--- config.mk ---
export PLATFORM = ihp-sg13g2
export DESIGN_NAME = operand_fetch_stage
export DESIGN_NICKNAME = d
export VERILOG_FILES = /design/src/rtl/operand_fetch_stage_pkg.sv /design/src/rtl/operand_fetch_stage_bypass_mux.sv /design/src/rtl/operand_fetch_stage.sv
export SDC_FILE = /design/constraint.sdc
export NUM_CORES = 1
export LEC_CHECK = 0
export BUFFER_PORTS_ARGS = -buffer_cell sg13g2_buf_2
export CORE_ASPECT_RATIO = 0.9
export CORE_MARGIN = 20
export CORE_UTILIZATION = 55
export CTS_CLUSTER_DIAMETER = 100
export DETAILED_ROUTE_END_ITERATION = 16
export GPL_ROUTABILITY_DRIVEN = 1
export HOLD_SLACK_MARGIN = 0.02
export PLACE_DENSITY = 0.88
export SKIP_LAST_GASP = 1
export SLEW_MARGIN = 20
export SYNTH_ARGS = -nofsm -noshare
export SYNTH_HDL_FRONTEND = slang
export SYNTH_SLANG_ARGS = --single-unit
--- constraint.sdc ---
create_clock -name clk -period 2.8 [get_ports clk]
set_input_delay 0.42 -clock clk [delete_from_list [all_inputs] [get_ports clk]]
set_output_delay 0.42 -clock clk [all_outputs]
set_load 0.03 [all_outputs]
--- src/rtl/operand_fetch_stage_pkg.sv ---
// Shared 8-bit pipeline definitions: datapath widths and opcode encodings
// used by decode, operand fetch, EX and writeback.
package operand_fetch_stage_pkg;

   localparam int DATA_W = 8;
   localparam int ADDR_W = 3;
   localparam int OPC_W  = 8;
   localparam int CNT_W  = 16;

   localparam logic [OPC_W-1:0] OPC_NOP = 8'h00;
   localparam logic [OPC_W-1:0] OPC_ADD = 8'h01;
   localparam logic [OPC_W-1:0] OPC_SUB = 8'h02;
   localparam logic [OPC_W-1:0] OPC_AND = 8'h03;
   localparam logic [OPC_W-1:0] OPC_OR  = 8'h04;
   localparam logic [OPC_W-1:0] OPC_LD  = 8'h10;
   localparam logic [OPC_W-1:0] OPC_ST  = 8'h11;
   localparam logic [OPC_W-1:0] OPC_BEQ = 8'h20;

endpackage

--- src/rtl/operand_fetch_stage_bypass_mux.sv ---
// Compare-and-select between register-file read data and the writeback value
// that the file will only commit on the next edge.
module operand_bypass_mux
   import operand_fetch_stage_pkg::*;
#(
   parameter int P_DATA_W = DATA_W,
   parameter int P_ADDR_W = ADDR_W
) (
   input  logic [P_ADDR_W-1:0] i_rs,
   input  logic [P_DATA_W-1:0] i_file_data,
   input  logic                i_wb_en,
   input  logic [P_ADDR_W-1:0] i_wb_reg,
   input  logic [P_DATA_W-1:0] i_wb_data,
   output logic [P_DATA_W-1:0] o_operand
);

   logic w_hit;

   // Register 0 is an ordinary register here, so no zero-index exclusion.
   assign w_hit     = i_wb_en && (i_wb_reg == i_rs);
   assign o_operand = w_hit ? i_wb_data : i_file_data;

endmodule

--- src/rtl/operand_fetch_stage.sv ---
// ID/EX stage: drives register-file reads, bypasses same-cycle writeback,
// detects load-use hazards and holds the ID/EX pipeline register.
module operand_fetch_stage
   import operand_fetch_stage_pkg::*;
(
   input  logic              clk,
   input  logic              reset_n,
   input  logic              in_valid,
   output logic              in_ready,
   input  logic [OPC_W-1:0]  in_opcode,
   input  logic [ADDR_W-1:0] in_rs1,
   input  logic [ADDR_W-1:0] in_rs2,
   input  logic [ADDR_W-1:0] in_rd,
   input  logic              in_uses_rs1,
   input  logic              in_uses_rs2,
   input  logic              in_mem_read,
   input  logic              in_reg_write,
   input  logic [DATA_W-1:0] in_imm,
   output logic [ADDR_W-1:0] read_reg1,
   output logic [ADDR_W-1:0] read_reg2,
   input  logic [DATA_W-1:0] read_data1,
   input  logic [DATA_W-1:0] read_data2,
   input  logic              wb_reg_write,
   input  logic [ADDR_W-1:0] wb_write_reg,
   input  logic [DATA_W-1:0] wb_write_data,
   input  logic              flush,
   output logic              out_valid,
   input  logic              out_ready,
   output logic [OPC_W-1:0]  out_opcode,
   output logic [ADDR_W-1:0] out_rs1,
   output logic [ADDR_W-1:0] out_rs2,
   output logic [ADDR_W-1:0] out_rd,
   output logic              out_mem_read,
   output logic              out_reg_write,
   output logic [DATA_W-1:0] out_imm,
   output logic [DATA_W-1:0] out_op1,
   output logic [DATA_W-1:0] out_op2,
   output logic [CNT_W-1:0]  stall_count
);

   logic              r_out_valid;
   logic [OPC_W-1:0]  r_out_opcode;
   logic [ADDR_W-1:0] r_out_rs1;
   logic [ADDR_W-1:0] r_out_rs2;
   logic [ADDR_W-1:0] r_out_rd;
   logic              r_out_mem_read;
   logic              r_out_reg_write;
   logic [DATA_W-1:0] r_out_imm;
   logic [DATA_W-1:0] r_out_op1;
   logic [DATA_W-1:0] r_out_op2;
   logic [CNT_W-1:0]  r_stall_count;

   logic              w_hazard;
   logic              w_in_ready;
   logic              w_accept;
   logic [DATA_W-1:0] w_op1_next;
   logic [DATA_W-1:0] w_op2_next;

   assign read_reg1 = in_rs1;
   assign read_reg2 = in_rs2;

   operand_bypass_mux #(.P_DATA_W(DATA_W), .P_ADDR_W(ADDR_W)) u_bypass1 (
      .i_rs        (in_rs1),
      .i_file_data (read_data1),
      .i_wb_en     (wb_reg_write),
      .i_wb_reg    (wb_write_reg),
      .i_wb_data   (wb_write_data),
      .o_operand   (w_op1_next)
   );

   operand_bypass_mux #(.P_DATA_W(DATA_W), .P_ADDR_W(ADDR_W)) u_bypass2 (
      .i_rs        (in_rs2),
      .i_file_data (read_data2),
      .i_wb_en     (wb_reg_write),
      .i_wb_reg    (wb_write_reg),
      .i_wb_data   (wb_write_data),
      .o_operand   (w_op2_next)
   );

   // Only the instruction held in ID/EX is checked; EX->EX forwarding is downstream.
   assign w_hazard = r_out_valid && r_out_mem_read && r_out_reg_write &&
                     ((in_uses_rs1 && (r_out_rd == in_rs1)) ||
                      (in_uses_rs2 && (r_out_rd == in_rs2)));

   assign w_in_ready = reset_n && (!r_out_valid || out_ready) && !w_hazard && !flush;
   assign w_accept   = in_valid && w_in_ready;

   always_ff @(posedge clk) begin
      if (!reset_n) begin
         r_out_valid     <= 1'b0;
         r_out_opcode    <= '0;
         r_out_rs1       <= '0;
         r_out_rs2       <= '0;
         r_out_rd        <= '0;
         r_out_mem_read  <= 1'b0;
         r_out_reg_write <= 1'b0;
         r_out_imm       <= '0;
         r_out_op1       <= '0;
         r_out_op2       <= '0;
         r_stall_count   <= '0;
      end else begin
         if (flush) begin
            r_out_valid <= 1'b0;
         end else if (w_accept) begin
            r_out_valid     <= 1'b1;
            r_out_opcode    <= in_opcode;
            r_out_rs1       <= in_rs1;
            r_out_rs2       <= in_rs2;
            r_out_rd        <= in_rd;
            r_out_mem_read  <= in_mem_read;
            r_out_reg_write <= in_reg_write;
            r_out_imm       <= in_imm;
            r_out_op1       <= w_op1_next;
            r_out_op2       <= w_op2_next;
         end else if (r_out_valid && out_ready) begin
            r_out_valid <= 1'b0;
         end

         if (in_valid && w_hazard && !flush && (r_stall_count != '1)) begin
            r_stall_count <= r_stall_count + CNT_W'(1);
         end
      end
   end

   assign in_ready      = w_in_ready;
   assign out_valid     = r_out_valid;
   assign out_opcode    = r_out_opcode;
   assign out_rs1       = r_out_rs1;
   assign out_rs2       = r_out_rs2;
   assign out_rd        = r_out_rd;
   assign out_mem_read  = r_out_mem_read;
   assign out_reg_write = r_out_reg_write;
   assign out_imm       = r_out_imm;
   assign out_op1       = r_out_op1;
   assign out_op2       = r_out_op2;
   assign stall_count   = r_stall_count;

endmodule

--- ihp-sg13g2_excerpts/config.mk ---
# Some lines of ihp-sg13g2/config.mk
# A value set with ?= is a default, which the design's own settings replace.
export DONT_USE_CELLS += \
sg13g2_lgcp_1 \
sg13g2_sighold \
sg13g2_slgcp_1 \
sg13g2_dfrbp_2
export MIN_ROUTING_LAYER    ?= Metal2
export MAX_ROUTING_LAYER    ?= Metal5
--- ihp-sg13g2_excerpts/tech.lef ---
# Some lines of ihp-sg13g2/lef/sg13g2_tech.lef
LAYER Metal2
  TYPE ROUTING ;
  DIRECTION VERTICAL ;
  PITCH 0.48 ;
  WIDTH 0.20 ;
END Metal2
LAYER Metal3
  TYPE ROUTING ;
  DIRECTION HORIZONTAL ;
  PITCH 0.42 ;
  WIDTH 0.20 ;
END Metal3
LAYER Metal4
  TYPE ROUTING ;
  DIRECTION VERTICAL ;
  PITCH 0.48 ;
  WIDTH 0.20 ;
END Metal4
LAYER Metal5
  TYPE ROUTING ;
  DIRECTION HORIZONTAL ;
  PITCH 0.42 ;
  WIDTH 0.20 ;
END Metal5
# Some lines of ihp-sg13g2/lef/sg13g2_stdcell.lef
SITE CoreSite
  CLASS CORE ;
  SIZE 0.48 BY 3.78 ;
END CoreSite
--- ihp-sg13g2_excerpts/setRC.tcl ---
# Some lines of ihp-sg13g2/setRC.tcl
# Resistance in kohm and capacitance in pF, per um of wire. Final timing uses extracted values instead.
set_layer_rc -layer Metal2 -resistance 2.53519E-03 -capacitance 1.69121E-04
set_layer_rc -layer Metal3 -resistance 1.54329E-03 -capacitance 1.82832E-04
set_layer_rc -layer Metal4 -resistance 6.31424E-04 -capacitance 1.66454E-04
set_layer_rc -layer Metal5 -resistance 6.84051E-04 -capacitance 8.57431E-05
set_wire_rc -signal -resistance 2.07259E-03 -capacitance 1.73072E-04
set_wire_rc -clock -resistance 2.48603E-03 -capacitance 1.44812E-04
--- ihp-sg13g2_excerpts/cells.lib ---
/* An excerpt, not the whole library; the values are those that the flow read. It holds, for a
   selection of cell families, the type with the most instances after synthesis (run 1). It also
   covers part of the worst setup path after layout (run 1). Delay tables are given for some arcs of
   that path, cut to the rows and columns near its slews and loads. Where several tables fit an
   arc's edges, the slowest sets its delay; tables that set no delay on this path are left out.
   Everything else is left out. */
/* ihp-sg13g2/lib/sg13g2_stdcell_typ_1p20V_25C.lib */
library (sg13g2_stdcell_typ_1p20V_25C) {
  delay_model : table_lookup;
  capacitive_load_unit (1,pf);
  leakage_power_unit : "1pW";
  time_unit : "1ns";
  voltage_unit : "1V";
  nom_temperature : 25;
  nom_voltage : 1.2;
  operating_conditions (sg13g2_stdcell_typ_1p20V_25C) {
    process : 1;
    temperature : 25;
    voltage : 1.2;
  }
  lu_table_template (TIMING_DELAY_7x7ds1) {
    variable_1 : input_net_transition;
    variable_2 : total_output_net_capacitance;
  }
  cell (sg13g2_a21o_1) {
    area : 12.7008;
    pin (X) {
      direction : "output";
      function : "((A1*A2)+B1)";
      timing () {
        related_pin : "A2";
        timing_sense : positive_unate;
        timing_type : combinational;
        when : "!B1";
        cell_fall (TIMING_DELAY_7x7ds1) {
          index_1 ("0.174, 0.3294, 0.6408");
          index_2 ("0.001, 0.0234, 0.039");
          values ( \
            "0.153553, 0.220067, 0.256482", \
            "0.18601, 0.25557, 0.292401", \
            "0.229472, 0.306266, 0.343796" \
          );
        }
      }
    }
    pin (A1) {
      direction : "input";
      capacitance : 0.00271758;
    }
    pin (A2) {
      direction : "input";
      capacitance : 0.00280734;
    }
    pin (B1) {
      direction : "input";
      capacitance : 0.00263163;
    }
  }
  cell (sg13g2_and4_1) {
    area : 14.5152;
    pin (X) {
      direction : "output";
      function : "(A*B*C*D)";
      timing () {
        related_pin : "C";
        timing_sense : positive_unate;
        timing_type : combinational;
        cell_fall (TIMING_DELAY_7x7ds1) {
          index_1 ("0.0966, 0.174, 0.3294");
          index_2 ("0.001, 0.0234");
          values ( \
            "0.111721, 0.171103", \
            "0.138432, 0.19938", \
            "0.177515, 0.241537" \
          );
        }
      }
    }
    pin (A) {
      direction : "input";
      capacitance : 0.00236977;
    }
    pin (B) {
      direction : "input";
      capacitance : 0.00249579;
    }
    pin (C) {
      direction : "input";
      capacitance : 0.00249119;
    }
    pin (D) {
      direction : "input";
      capacitance : 0.00249915;
    }
  }
  cell (sg13g2_buf_2) {
    area : 9.072;
    pin (X) {
      direction : "output";
      function : "A";
      timing () {
        related_pin : "A";
        timing_sense : positive_unate;
        timing_type : combinational;
        cell_fall (TIMING_DELAY_7x7ds1) {
          index_1 ("0.0186, 0.0966");
          index_2 ("0.001, 0.0468");
          values ( \
            "0.0610477, 0.122568", \
            "0.0973287, 0.160149" \
          );
        }
      }
    }
    pin (A) {
      direction : "input";
      capacitance : 0.00261926;
    }
  }
  cell (sg13g2_dfrbpq_1) {
    area : 48.9888;
    cell_leakage_power : 510.516;
    pin (Q) {
      direction : "output";
      function : "IQ";
      timing () {
        related_pin : "CLK";
        timing_sense : non_unate;
        timing_type : rising_edge;
        cell_rise (TIMING_DELAY_7x7ds1) {
          index_1 ("0.0186, 0.0966, 0.174");
          index_2 ("0.001, 0.0234");
          values ( \
            "0.156312, 0.221556", \
            "0.193883, 0.259702", \
            "0.219552, 0.28525" \
          );
        }
      }
    }
    pin (CLK) {
      direction : "input";
      capacitance : 0.00276968;
    }
    pin (D) {
      direction : "input";
      capacitance : 0.00141962;
    }
    pin (RESET_B) {
      direction : "input";
      capacitance : 0.00508666;
    }
    ff (IQ,IQN) {
      clear : "RESET_B'";
      clocked_on : "CLK";
      next_state : "D";
    }
  }
  cell (sg13g2_nand3_1) {
    area : 9.072;
    cell_leakage_power : 87.1848;
    pin (Y) {
      direction : "output";
      function : "!(A*B*C)";
    }
    pin (A) {
      direction : "input";
      capacitance : 0.00287977;
    }
    pin (B) {
      direction : "input";
      capacitance : 0.00300949;
    }
    pin (C) {
      direction : "input";
      capacitance : 0.00297917;
    }
  }
  cell (sg13g2_o21ai_1) {
    area : 9.072;
    cell_leakage_power : 126.64;
    pin (Y) {
      direction : "output";
      function : "!((A1+A2)*B1)";
    }
    pin (A1) {
      direction : "input";
      capacitance : 0.00337155;
    }
    pin (A2) {
      direction : "input";
      capacitance : 0.0033406;
    }
    pin (B1) {
      direction : "input";
      capacitance : 0.00320963;
    }
  }
  cell (sg13g2_xnor2_1) {
    area : 14.5152;
    pin (Y) {
      direction : "output";
      function : "!(A^B)";
      timing () {
        related_pin : "A";
        timing_sense : non_unate;
        timing_type : combinational;
        cell_rise (TIMING_DELAY_7x7ds1) {
          index_1 ("0.0186, 0.0966");
          index_2 ("0.001, 0.0234");
          values ( \
            "0.0543961, 0.186415", \
            "0.0819378, 0.218583" \
          );
        }
      }
    }
    pin (A) {
      direction : "input";
      capacitance : 0.00562179;
    }
    pin (B) {
      direction : "input";
      capacitance : 0.00508831;
    }
  }
}
Use of the excerpt's cells after synthesis (run 1)

Cells by type:

| cell             | number | area of all instances (sq um) |
|---|---|---|
| dfrbpq_1         | 60     | 2939.3 |
| nand3_1          | 48     | 435.5 |
| o21ai_1          | 46     | 417.3 |
| xnor2_1          | 12     | 174.2 |
| and4_1           | 4      | 58.1 |
| buf_2            | 3      | 27.2 |
| a21o_1           | 2      | 25.4 |
| other types (17) | 179    | 1743.6 |
| all cells        | 354    | 5820.6 |

Worst setup path after layout (run 1), arc by arc

Loads are pin plus wire capacitance. Wire resistance can move a delay away from a plain table lookup.

Kind: flip-flop to output port
Clock arrival at the launching flip-flop: 0.3255 ns

Arc by arc:

| cell     | pins     | edges        | input wire delay (ns) | slew at the input (ns) | fanout | output load (pF) | cell delay (ns) | output arrival (ns) |
|---|---|---|---|---|---|---|---|---|
| dfrbpq_1 | CLK -> Q | rise -> rise | 0.0000                | 0.0322                 | 4      | 0.0217           | 0.2230          | 0.5485 |
| xnor2_1  | A -> Y   | rise -> rise | 0.0003                | 0.0951                 | 1      | 0.0087           | 0.1285          | 0.6774 |
| nand4_1  | B -> Y   | rise -> fall | 0.0001                | 0.1026                 | 3      | 0.0134           | 0.2009          | 0.8784 |
| a21o_1   | A2 -> X  | fall -> fall | 0.0001                | 0.1795                 | 2      | 0.0078           | 0.1748          | 1.0534 |
| buf_1    | A -> X   | fall -> fall | 0.0000                | 0.0420                 | 8      | 0.0390           | 0.1528          | 1.2062 |
| and4_1   | C -> X   | fall -> fall | 0.0006                | 0.1257                 | 1      | 0.0032           | 0.1277          | 1.3345 |
| buf_2    | A -> X   | fall -> fall | 0.0000                | 0.0260                 | 1      | 0.0330           | 0.1073          | 1.4418 |

Data arrival time: 1.4422 ns
Required time: 2.3800 ns
Setup slack: 0.9378 ns

==> results of run 1 <==
state kept, by name, indices dropped and copies added (netlist names):
signal         count
out_mem_read       1
out_reg_write      1
out_rd             3
out_op1            8
out_imm            8
out_rs2            3
out_op2            8
out_opcode         8
out_rs1            3
stall_count       16
out_valid          1
through the flow:
| stage | utilization [%] | setup WS (ns) | hold WS [ns] | area (sq um) | total power [mW] |
|---|---|---|---|---|---|
| after floorplan | - | 1.16 | 0.364 | 6250 | 1.33 |
| after global placement | 72.6 | 0.911 | 0.282 | 7400 | 1.41 |
| after detailed placement | 72.6 | 0.835 | 0.285 | 7400 | 1.41 |
| after CTS | 76.6 | 0.932 | 0.247 | 7820 | 2.09 |
| after global routing | 76.6 | 0.841 | 0.241 | 7820 | 2.13 |
| final | 76.6 | 0.938 | 0.257 | 7820 | 2.08 |
layout by cell type (no fill, tap or decap), types with 6 or more instances in the layout:
master,netlist,final
a21oi_1,6,6
and2_1,12,12
buf_1,29,32
buf_2,3,128
buf_8,0,16
dfrbpq_1,60,60
inv_1,6,10
mux2_1,29,29
nand2_1,48,48
nand3_1,48,48
nand4_1,10,10
nor2_1,17,17
nor3_1,8,8
o21ai_1,46,46
tiehi,1,60
xnor2_1,12,12
worst register-to-register path, delay by kind of cell, from the launching register on:
kind,cells,stage delay [ns]
buffers and inverters,3,0.47
and+or+nand+nor,2,0.38
AOI/OAI and AO/OA,2,0.30
DFF,1,0.22
xor gates and xnor gates,1,0.13
routing by layer:
layer	global-route usage, %	vias to the layer above	wire length, microns
Metal1	-	1629	-
Metal2	24.6	1389	7920
Metal3	14.0	78	5910
Metal4	0.156	0	383
Metal5	0	-	0
power by group through the flow:
stage          logic, mW  clock network (mW)  registers, mW
5_1_grt            0.204               0.712           1.22
4_1_cts            0.188               0.684           1.21
2_1_floorplan     0.0762                   0           1.25
3_5_place_dp       0.187                   0           1.22
6_report           0.189               0.675           1.21
3_3_place_gp       0.182                   0           1.22
cells by family (layout without fill, tap and decap cells):
| logic type | after synthesis | in the layout | synth area share, % |
|---|---|---|---|
| AND/OR/NAND/NOR | 159 | 159 | 23.9 |
| multiplexers | 29 | 29 | 9.04 |
| buffers and inverters | 38 | 187 | 4.64 |
| flip-flops | 60 | 60 | 50.5 |
| other | 1 | 60 | 0.125 |
| AO/OA/AOI/OAI | 55 | 55 | 8.79 |
| XOR/XNOR | 12 | 12 | 2.99 |
how the worst max path moves through the flow:
stage,slack (ns),endpoint,depth (start not counted),start
after floorplan,1.16,in_ready,6,in_rs2[0]
after global placement,0.91,out_imm[3],9,in_valid
after detailed placement,0.83,out_opcode[7],9,in_valid
after CTS,0.93,in_ready,6,out_rd[2]
after global routing,0.84,in_ready,6,out_rd[1]
final,0.94,in_ready,6,out_rd[1]
area by class of cell:
cell class              count  area (sq um)
tie cells                  60           435
flip-flops and latches     60          2940
fillers                   463          2390
clock inverters             4          21.8
clock buffers              17           392
multi-input cells         255          2600
repair buffers            160          1390
inverters                   6          32.7
==> reports/metrics.yaml, run 1 <==
cp_cell_sequence: "xnor2_1 > nand4_1 > a21o_1 > buf_1 > and4_1 > buf_2"
synth_seq_area_share_pct: 50.5
arrival_ns: 1.44
slowest_delay_ns: 0.22
critPathLaunchType: "register"
dp_hpwl_mm: 11.7
fin_nets: 622
dieHeight_microns: 138
critPathRequiredTime_ns: 2.38
p_leak_nw: 197
io_pins: 129
clkLatencyLatePin_ns: 0.33
io_buffers: 128
fin_cells: 562
cts_setup_buffers: 0
violations: "fanout limit"
max_cap_viol_count: 0
path_buf_inv: 2
die_area_sq_mm: 0.0204
drt_iter0_markers: 162
cts-root-buf: "buf_4"
syn-cell-area_sq_mm: 0.00582
ant_nets: 0
grt_antenna_before_repair: 0
worstHoldPathCells: 3
holdBufCountCts: 0
peakVddDrop_v: 0.00251
r2r_start: "out_rd[1]"
synth_flop_cell: "dfrbpq_1"
cts_sinks: 60
synth_top_area_share_pct: 50.5
swShare_pct: 17.7
area_growth_pct: 34.3
critPathMaxFanout: 8
crit_type: "reg -> out"
drc_errors: 0
grt_max_degree: 17
cts_resized: 0
grt_pass1_wl_mm: 21.6
worstMarginPinSlew_ns: 0.639
skew_ns: 0.00519
p_switching_mw: 0.367
rr_worst_depth: 8
finalCriticalPeriod_ns: 1.86
ys_types: 24
yosys-top-cells-count: "dfrbpq_1, nand2_1, nand3_1"
whs_endpoint: "out_imm[1]"
maxSlewViolCount: 0
syn_inst: 354
hold_viol: 0
yosysWarningCount: 1
overflow: 0
r2r-end: "out_opcode[7]"
grt_pass1_vias: 3219
crit_family: "simple AND/OR/NAND/NOR gates"
clkTransAtPathRegs_ns: 0.03
drive_gt1_share_pct: 26.0
rsz0062_at_grt: "false"
yosysTopAreaCell: "dfrbpq_1"
grt_use_total_pct: 9.41
fin_setup_tns_ns: 0
hp-start: "in_imm[1]"
wl_per_cell_microns: 25.3
taps: 0
p_int_mw: 1.71
power_per_cell_area_mw_per_mm2: 266
via_count: 3096
drt-vias-per-instance: 5.51
hp-class: "in -> reg"
fin_crit_sh_pct: 66.5
comb_power_share_pct: 9.1
crit_path_top_delay_cell: "dfrbpq_1"
r2r_slack_ns: 1.15
rows: 25
syn_area_per_cell_sq_um: 16.4
htree_levels: 4
dp.cells: 541
end_kind: "output pin"
routed_wl_mm: 14.2
cts_buffer_depth: 2
gp_congestion: 0.610
clockPowerShare_pct: 32.5
yosysMostFrequentCell: "dfrbpq_1"
antenna_cells: 0
fmax_ghz: 0.537
setup_violations: 0
die_x_microns: 148
power_frac_seq_pct: 58.4
cts_tree: "built"
first_pass_iters: 4
coreArea_sq_mm: 0.0102
ys_seq_elements: 60
initial_core_util_pct: 57.0
numCtsBuffers: 17
relSlewSlack_pct: 74.5
synth_area_leaders: "dfrbpq_1, mux2_1, nand3_1"
status: "complete, but fails checks"
drv_fanout: 1
No activity file was read; power rests on OpenSTA's default activity.
==> run 2, diff against run 1 <==
Settings changed: CORE_UTILIZATION 55 to 46, PLACE_DENSITY 0.88 to 0.78.
Clock period 2.8 ns to 1.7 ns, I/O delays scaled along.
==> reports/metrics.yaml, run 2 (synthesis gave the netlist of run 1 again) <==
antenna_cells: 0  # unchanged
grt_use_total_pct: 8.86  # -0.55 points
drt-vias-per-instance: 5.48  # -0.48%
clkLatencyLatePin_ns: 0.33  # about the same
critPathLaunchType: "register"
cts_buffer_depth: 2  # unchanged
largest_reg_flops: 16  # unchanged
die_x_microns: 159  # +6.8%
power_per_cell_area_mw_per_mm2: 435  # +64%
end_kind: "output pin"
wl_metal3_mm: 6.45  # +9.1%
relSlewSlack_pct: 87.0  # +12 points
p_leak_nw: 300  # +53%
drt_iter0_markers: 226  # +40%
worstMarginPinSlew_ns: 0.327  # -0.312 ns
critPathRequiredTime_ns: 1.44  # -0.94 ns
clkTransAtPathRegs_ns: 0.03  # about the same
critPathMaxFanout: 5  # -3
gp_congestion: 0.603  # -1.3%
cts_tree: "built"
grt_antenna_before_repair: 0  # unchanged
io_buffers: 128  # unchanged
crit_type: "reg -> out"
grt_pass1_wl_mm: 23.1  # +7.0%
die_area_sq_mm: 0.0233  # +14%
rr_worst_depth: 5  # -3
hold_viol: 0  # unchanged
wl_metal4_microns: 321  # -16%
violations: "fanout limit"
setup_violations: 0  # unchanged
drv_fanout: 1  # unchanged
postLayoutCellArea_sq_mm: 0.00790  # +1.1%
htree_levels: 4  # unchanged
utilization_pct: 65.6  # -11 points
ant_nets: 0  # unchanged
io_pins: 129  # unchanged
holdBufCountCts: 0  # unchanged
grt_max_degree: 17  # unchanged
final_cell_mix: "buf_2, tiehi, dfrbpq_1"
hp-class: "in -> reg"
rows: 27  # +8.0%
status: "complete, but fails checks"
dieHeight_microns: 147  # +6.6%
wl_per_cell_microns: 26.1  # +3.2%
coreArea_sq_mm: 0.0121  # +18%
maxSlewViolCount: 0  # unchanged
arrival_ns: 1.35  # -0.09 ns
routed_wl_mm: 14.9  # +5.1%
fin_nets: 632  # +1.6%
first_pass_iters: 4  # unchanged
grt_pass1_vias: 3259  # +1.2%
postPlaceCellArea_sq_mm: 0.00744  # +0.42%
worstHoldPathCells: 3  # unchanged
numCtsBuffers: 17  # unchanged
fmax_ghz: 0.623
skew_ns: 0.00326  # -0.00193 ns
via_count: 3136  # +1.3%
taps: 0  # unchanged
peakVddDrop_v: 0.00523  # +110%
fin_crit_sh_pct: 94.5
drc_errors: 0  # unchanged
cts-root-buf: "buf_4"
area_growth_pct: 35.8
finalCriticalPeriod_ns: 1.61
max_cap_viol_count: 0  # unchanged
drive_gt1_share_pct: 26.6  # +0.59 points
dp_hpwl_mm: 12.3  # +5.1%
overflow: 0  # unchanged
initial_core_util_pct: 48.3  # -8.7 points
mostFrequentLayoutCell: "buf_2"
wl_metal2_mm: 8.16  # +3.1%
cts_sinks: 60  # unchanged
[run 2: metrics by stage]
step	std cells	setup slack (ns)	hold slack, ns	power, mW	TNS [ns]
finish	572	0.0938	0.0915	3.44	0
global route	572	-0.00224	0.0658	3.54	-0.00224
CTS	567	0.00170	0.0795	3.44	0
detailed placement	545	0.167	0.286	2.33	0
global placement	545	0.219	0.282	2.32	0
floorplan	413	0.305	0.354	2.19	0
[run 2: per-layer routing]
metal / vias up / share of wire (%) / global-route usage, %
Metal5: - / 0 / 0
Metal4: 0 / 2.1 / 0
Metal3: 60 / 43 / 13.6
Metal1: 1656 / - / -
Metal2: 1420 / 55 / 23.1
[run 2: area by class of cell]
class	instances	area (sq um)
multi-input cells	255	2610
clock buffers	17	392
inverters	6	32.7
repair buffers	170	1470
fillers	640	4150
clock inverters	4	21.8
flip-flops and latches	60	2940
tie cells	60	435
[run 2: timing repair]
item / 4_1_cts / 5_1_grt
pin swaps: 2 / 3
endpoints found under the setup margin: 1 / 1
gates resized for setup: 1 / 4
setup buffers: 1 / 5
[run 2: final timing paths]
path,slack [ns],endpoint,start
max,0.09,in_ready,out_rd[2]
min,0.09,out_rd[2],in_rd[2]
max reg2reg,0.25,stall_count[2],stall_count[1]
min reg2reg,0.29,out_op2[4],out_op2[4]
[run 2: where the power goes]
| part | switching (mW) | internal, mW | total, mW |
|---|---|---|---|
| logic | 0.189 | 0.125 | 0.314 |
| registers | 0.0209 | 1.98 | 2.00 |
| clock network | 0.408 | 0.714 | 1.12 |
| total | 0.619 | 2.82 | 3.44 |
[run 2: worst max-delay path: stages, from the launching register on]
cell      delay [ns]
dfrbpq_2        0.22
xnor2_1         0.10
nand4_1         0.17
a21o_2          0.21
buf_2           0.10
and4_1          0.10
buf_2           0.12
==> run 3, diff against run 2 <==
Settings changed: CORE_UTILIZATION 46 to 47, CTS_BUF_LIST set to sg13g2_buf_4 sg13g2_buf_8, PLACE_DENSITY 0.78 to 0.79.
==> reports/metrics.yaml, run 3 (synthesis gave the netlist of run 1 again) <==
status: "complete, but fails checks"
violations: "fanout limit"
fin_nets: 633  # +0.16%
maxSlewViolCount: 0  # unchanged
crit_type: "reg -> out"
drt-vias-per-instance: 5.38  # -1.9%
dieHeight_microns: 146  # -0.78%
regArea_sq_mm: 0.00294  # -0.12%
largest_reg_flops: 16  # unchanged
grt_use_total_pct: 8.58  # -0.28 points
grt_max_degree: 17  # unchanged
utilization_pct: 66.2  # +0.67 points
p_int_mw: 2.82  # about the same
drv_fanout: 1  # unchanged
numCtsBuffers: 17  # unchanged
fmax_ghz: 0.622  # -0.11%
crit_family: "simple AND/OR/NAND/NOR gates"
clkLatencyLatePin_ns: 0.33  # about the same
final_cell_mix: "buf_2, tiehi, dfrbpq_1"
r2r-end: "stall_count[3]"
power_per_cell_area_mw_per_mm2: 434  # -0.30%
drt_iter0_markers: 153  # -32%
multi_input_area_sq_mm: 0.00261  # unchanged
io_pins: 129  # unchanged
hp-start: "in_rd[1]"
die_x_microns: 157  # -0.80%
io_buffers: 128  # unchanged
wl_per_cell_microns: 25.2  # -3.7%
crit_path_top_delay_cell: "dfrbpq_1"
first_pass_iters: 4  # unchanged
p_leak_nw: 294  # -2.0%
relSlewSlack_pct: 85.2  # -1.8 points
routed_wl_mm: 14.4  # -3.5%
p_switching_mw: 0.616  # -0.42%
hp-class: "in -> reg"
r2r_start: "stall_count[0]"
max_cap_viol_count: 0  # unchanged
slowest_delay_ns: 0.22  # about the same
totalPowerFinal_mw: 3.43  # about the same
clkTransAtPathRegs_ns: 0.03  # about the same
initial_core_util_pct: 48.7  # +0.40 points
drive_gt1_share_pct: 26.4  # -0.22 points
clockPowerShare_pct: 32.7  # about the same
cts-root-buf: "buf_4"
drc_errors: 0  # unchanged
fin_setup_tns_ns: 0  # unchanged
arrival_ns: 1.35  # about the same
r2r_slack_ns: 0.21  # -0.04 ns
critPathRequiredTime_ns: 1.44  # about the same
via_count: 3082  # -1.7%
dp.cells: 547  # +0.37%
swShare_pct: 17.9  # -0.058 points
rr_worst_depth: 5  # unchanged
hold_viol: 0  # unchanged
skew_ns: 0.00297  # -0.000283 ns
grt_antenna_before_repair: 0  # unchanged
coreArea_sq_mm: 0.0120  # -0.81%
critPathMaxFanout: 7  # +2
fill_cells: 624  # -2.5%
hold-worst-slack_ns: 0.0926  # +0.00109 ns
worstHoldPathCells: 3  # unchanged
cts_buffer_depth: 2  # unchanged
cts_sinks: 60  # unchanged
taps: 0  # unchanged
dp_hpwl_mm: 11.8  # -3.9%
die_area_sq_mm: 0.0229  # -1.6%
fin_cells: 573  # +0.17%
peakVddDrop_v: 0.0131  # +150%
rows: 27  # unchanged
worstMarginPinSlew_ns: 0.372  # +0.0454 ns
overflow: 0  # unchanged
path_buf_inv: 2  # unchanged
holdBufCountCts: 0  # unchanged
grt_pass1_vias: 3280  # +0.64%
comb_power_share_pct: 9.1  # about the same
mostFrequentLayoutCell: "buf_2"
critPathLaunchType: "register"
crit_top_cell: "buf_2"
cp_cell_sequence: "xnor2_1 > nand4_1 > a21o_2 > buf_2 > and4_1 > buf_2"
whs_endpoint: "out_rd[1]"
antenna_cells: 0  # unchanged
area_growth_pct: 36.0
cts_tree: "built"
gp_congestion: 0.608  # +0.90%
grt_pass1_wl_mm: 21.9  # -5.4%
setup_violations: 0  # unchanged
ant_nets: 0  # unchanged
end_kind: "output pin"
finalCriticalPeriod_ns: 1.61  # +0.00179 ns
power_frac_seq_pct: 58.2  # about the same
fin_crit_sh_pct: 94.6  # +0.11 points
htree_levels: 4  # unchanged
run 3: final cells by class:
class | count | area share, %
inverters | 6 | 0.412
repair buffers | 171 | 18.8
tie cells | 60 | 5.50
clock inverters | 4 | 0.275
flip-flops and latches | 60 | 37.1
clock buffers | 17 | 4.95
multi-input cells | 255 | 32.9
run 3: routing by layer:
layer | GRT usage [%] | vias up | wire, microns
Metal2 | 21.7 | 1363 | 8020
Metal1 | - | 1658 | -
Metal4 | 0 | 0 | 228
Metal3 | 13.4 | 61 | 6170
Metal5 | 0 | - | 0
run 3: repair_timing:
item / 4_1_cts / 5_1_grt
endpoints found under the setup margin: 1 / 1
setup buffers: 2 / 3
pin swaps: 2 / 2
resized for setup: 2 / 1
run 3: worst register-to-register path, stage delays in order (launching register included):
cell	delay [ns]
dfrbpq_1	0.23
and4_1	0.26
nand3_1	0.22
o21ai_1	0.38
nor4_1	0.13
mux2_1	0.15
run 3: how the worst max path moves through the flow:
stage | cells past startpoint | startpoint | to | slack [ns]
after floorplan | 7 | out_rd[0] | stall_count[7] | 0.30
after global placement | 7 | in_rs2[2] | stall_count[3] | 0.21
after detailed placement | 8 | in_rs2[0] | stall_count[2] | 0.17
after CTS | 6 | out_rd[1] | in_ready | 0.04
after global routing | 6 | out_rd[0] | in_ready | -0.01
final | 6 | out_rd[2] | in_ready | 0.09
run 3: power by group through the flow:
stage	clock (mW)	combinational, mW	sequential, mW
after floorplan	0	0.125	2.06
after global placement	0	0.303	2.01
after detailed placement	0	0.308	2.02
after CTS	1.14	0.310	2.00
after global routing	1.20	0.338	2.00
final	1.12	0.312	2.00
run 3: per-stage QoR:
step,worst slack (ns),area (sq um)
4_1_cts,0.0365,7890
3_3_place_gp,0.211,7460
6_report,0.0920,7920
3_5_place_dp,0.170,7460
5_1_grt,-0.0144,7920
2_1_floorplan,0.305,6250
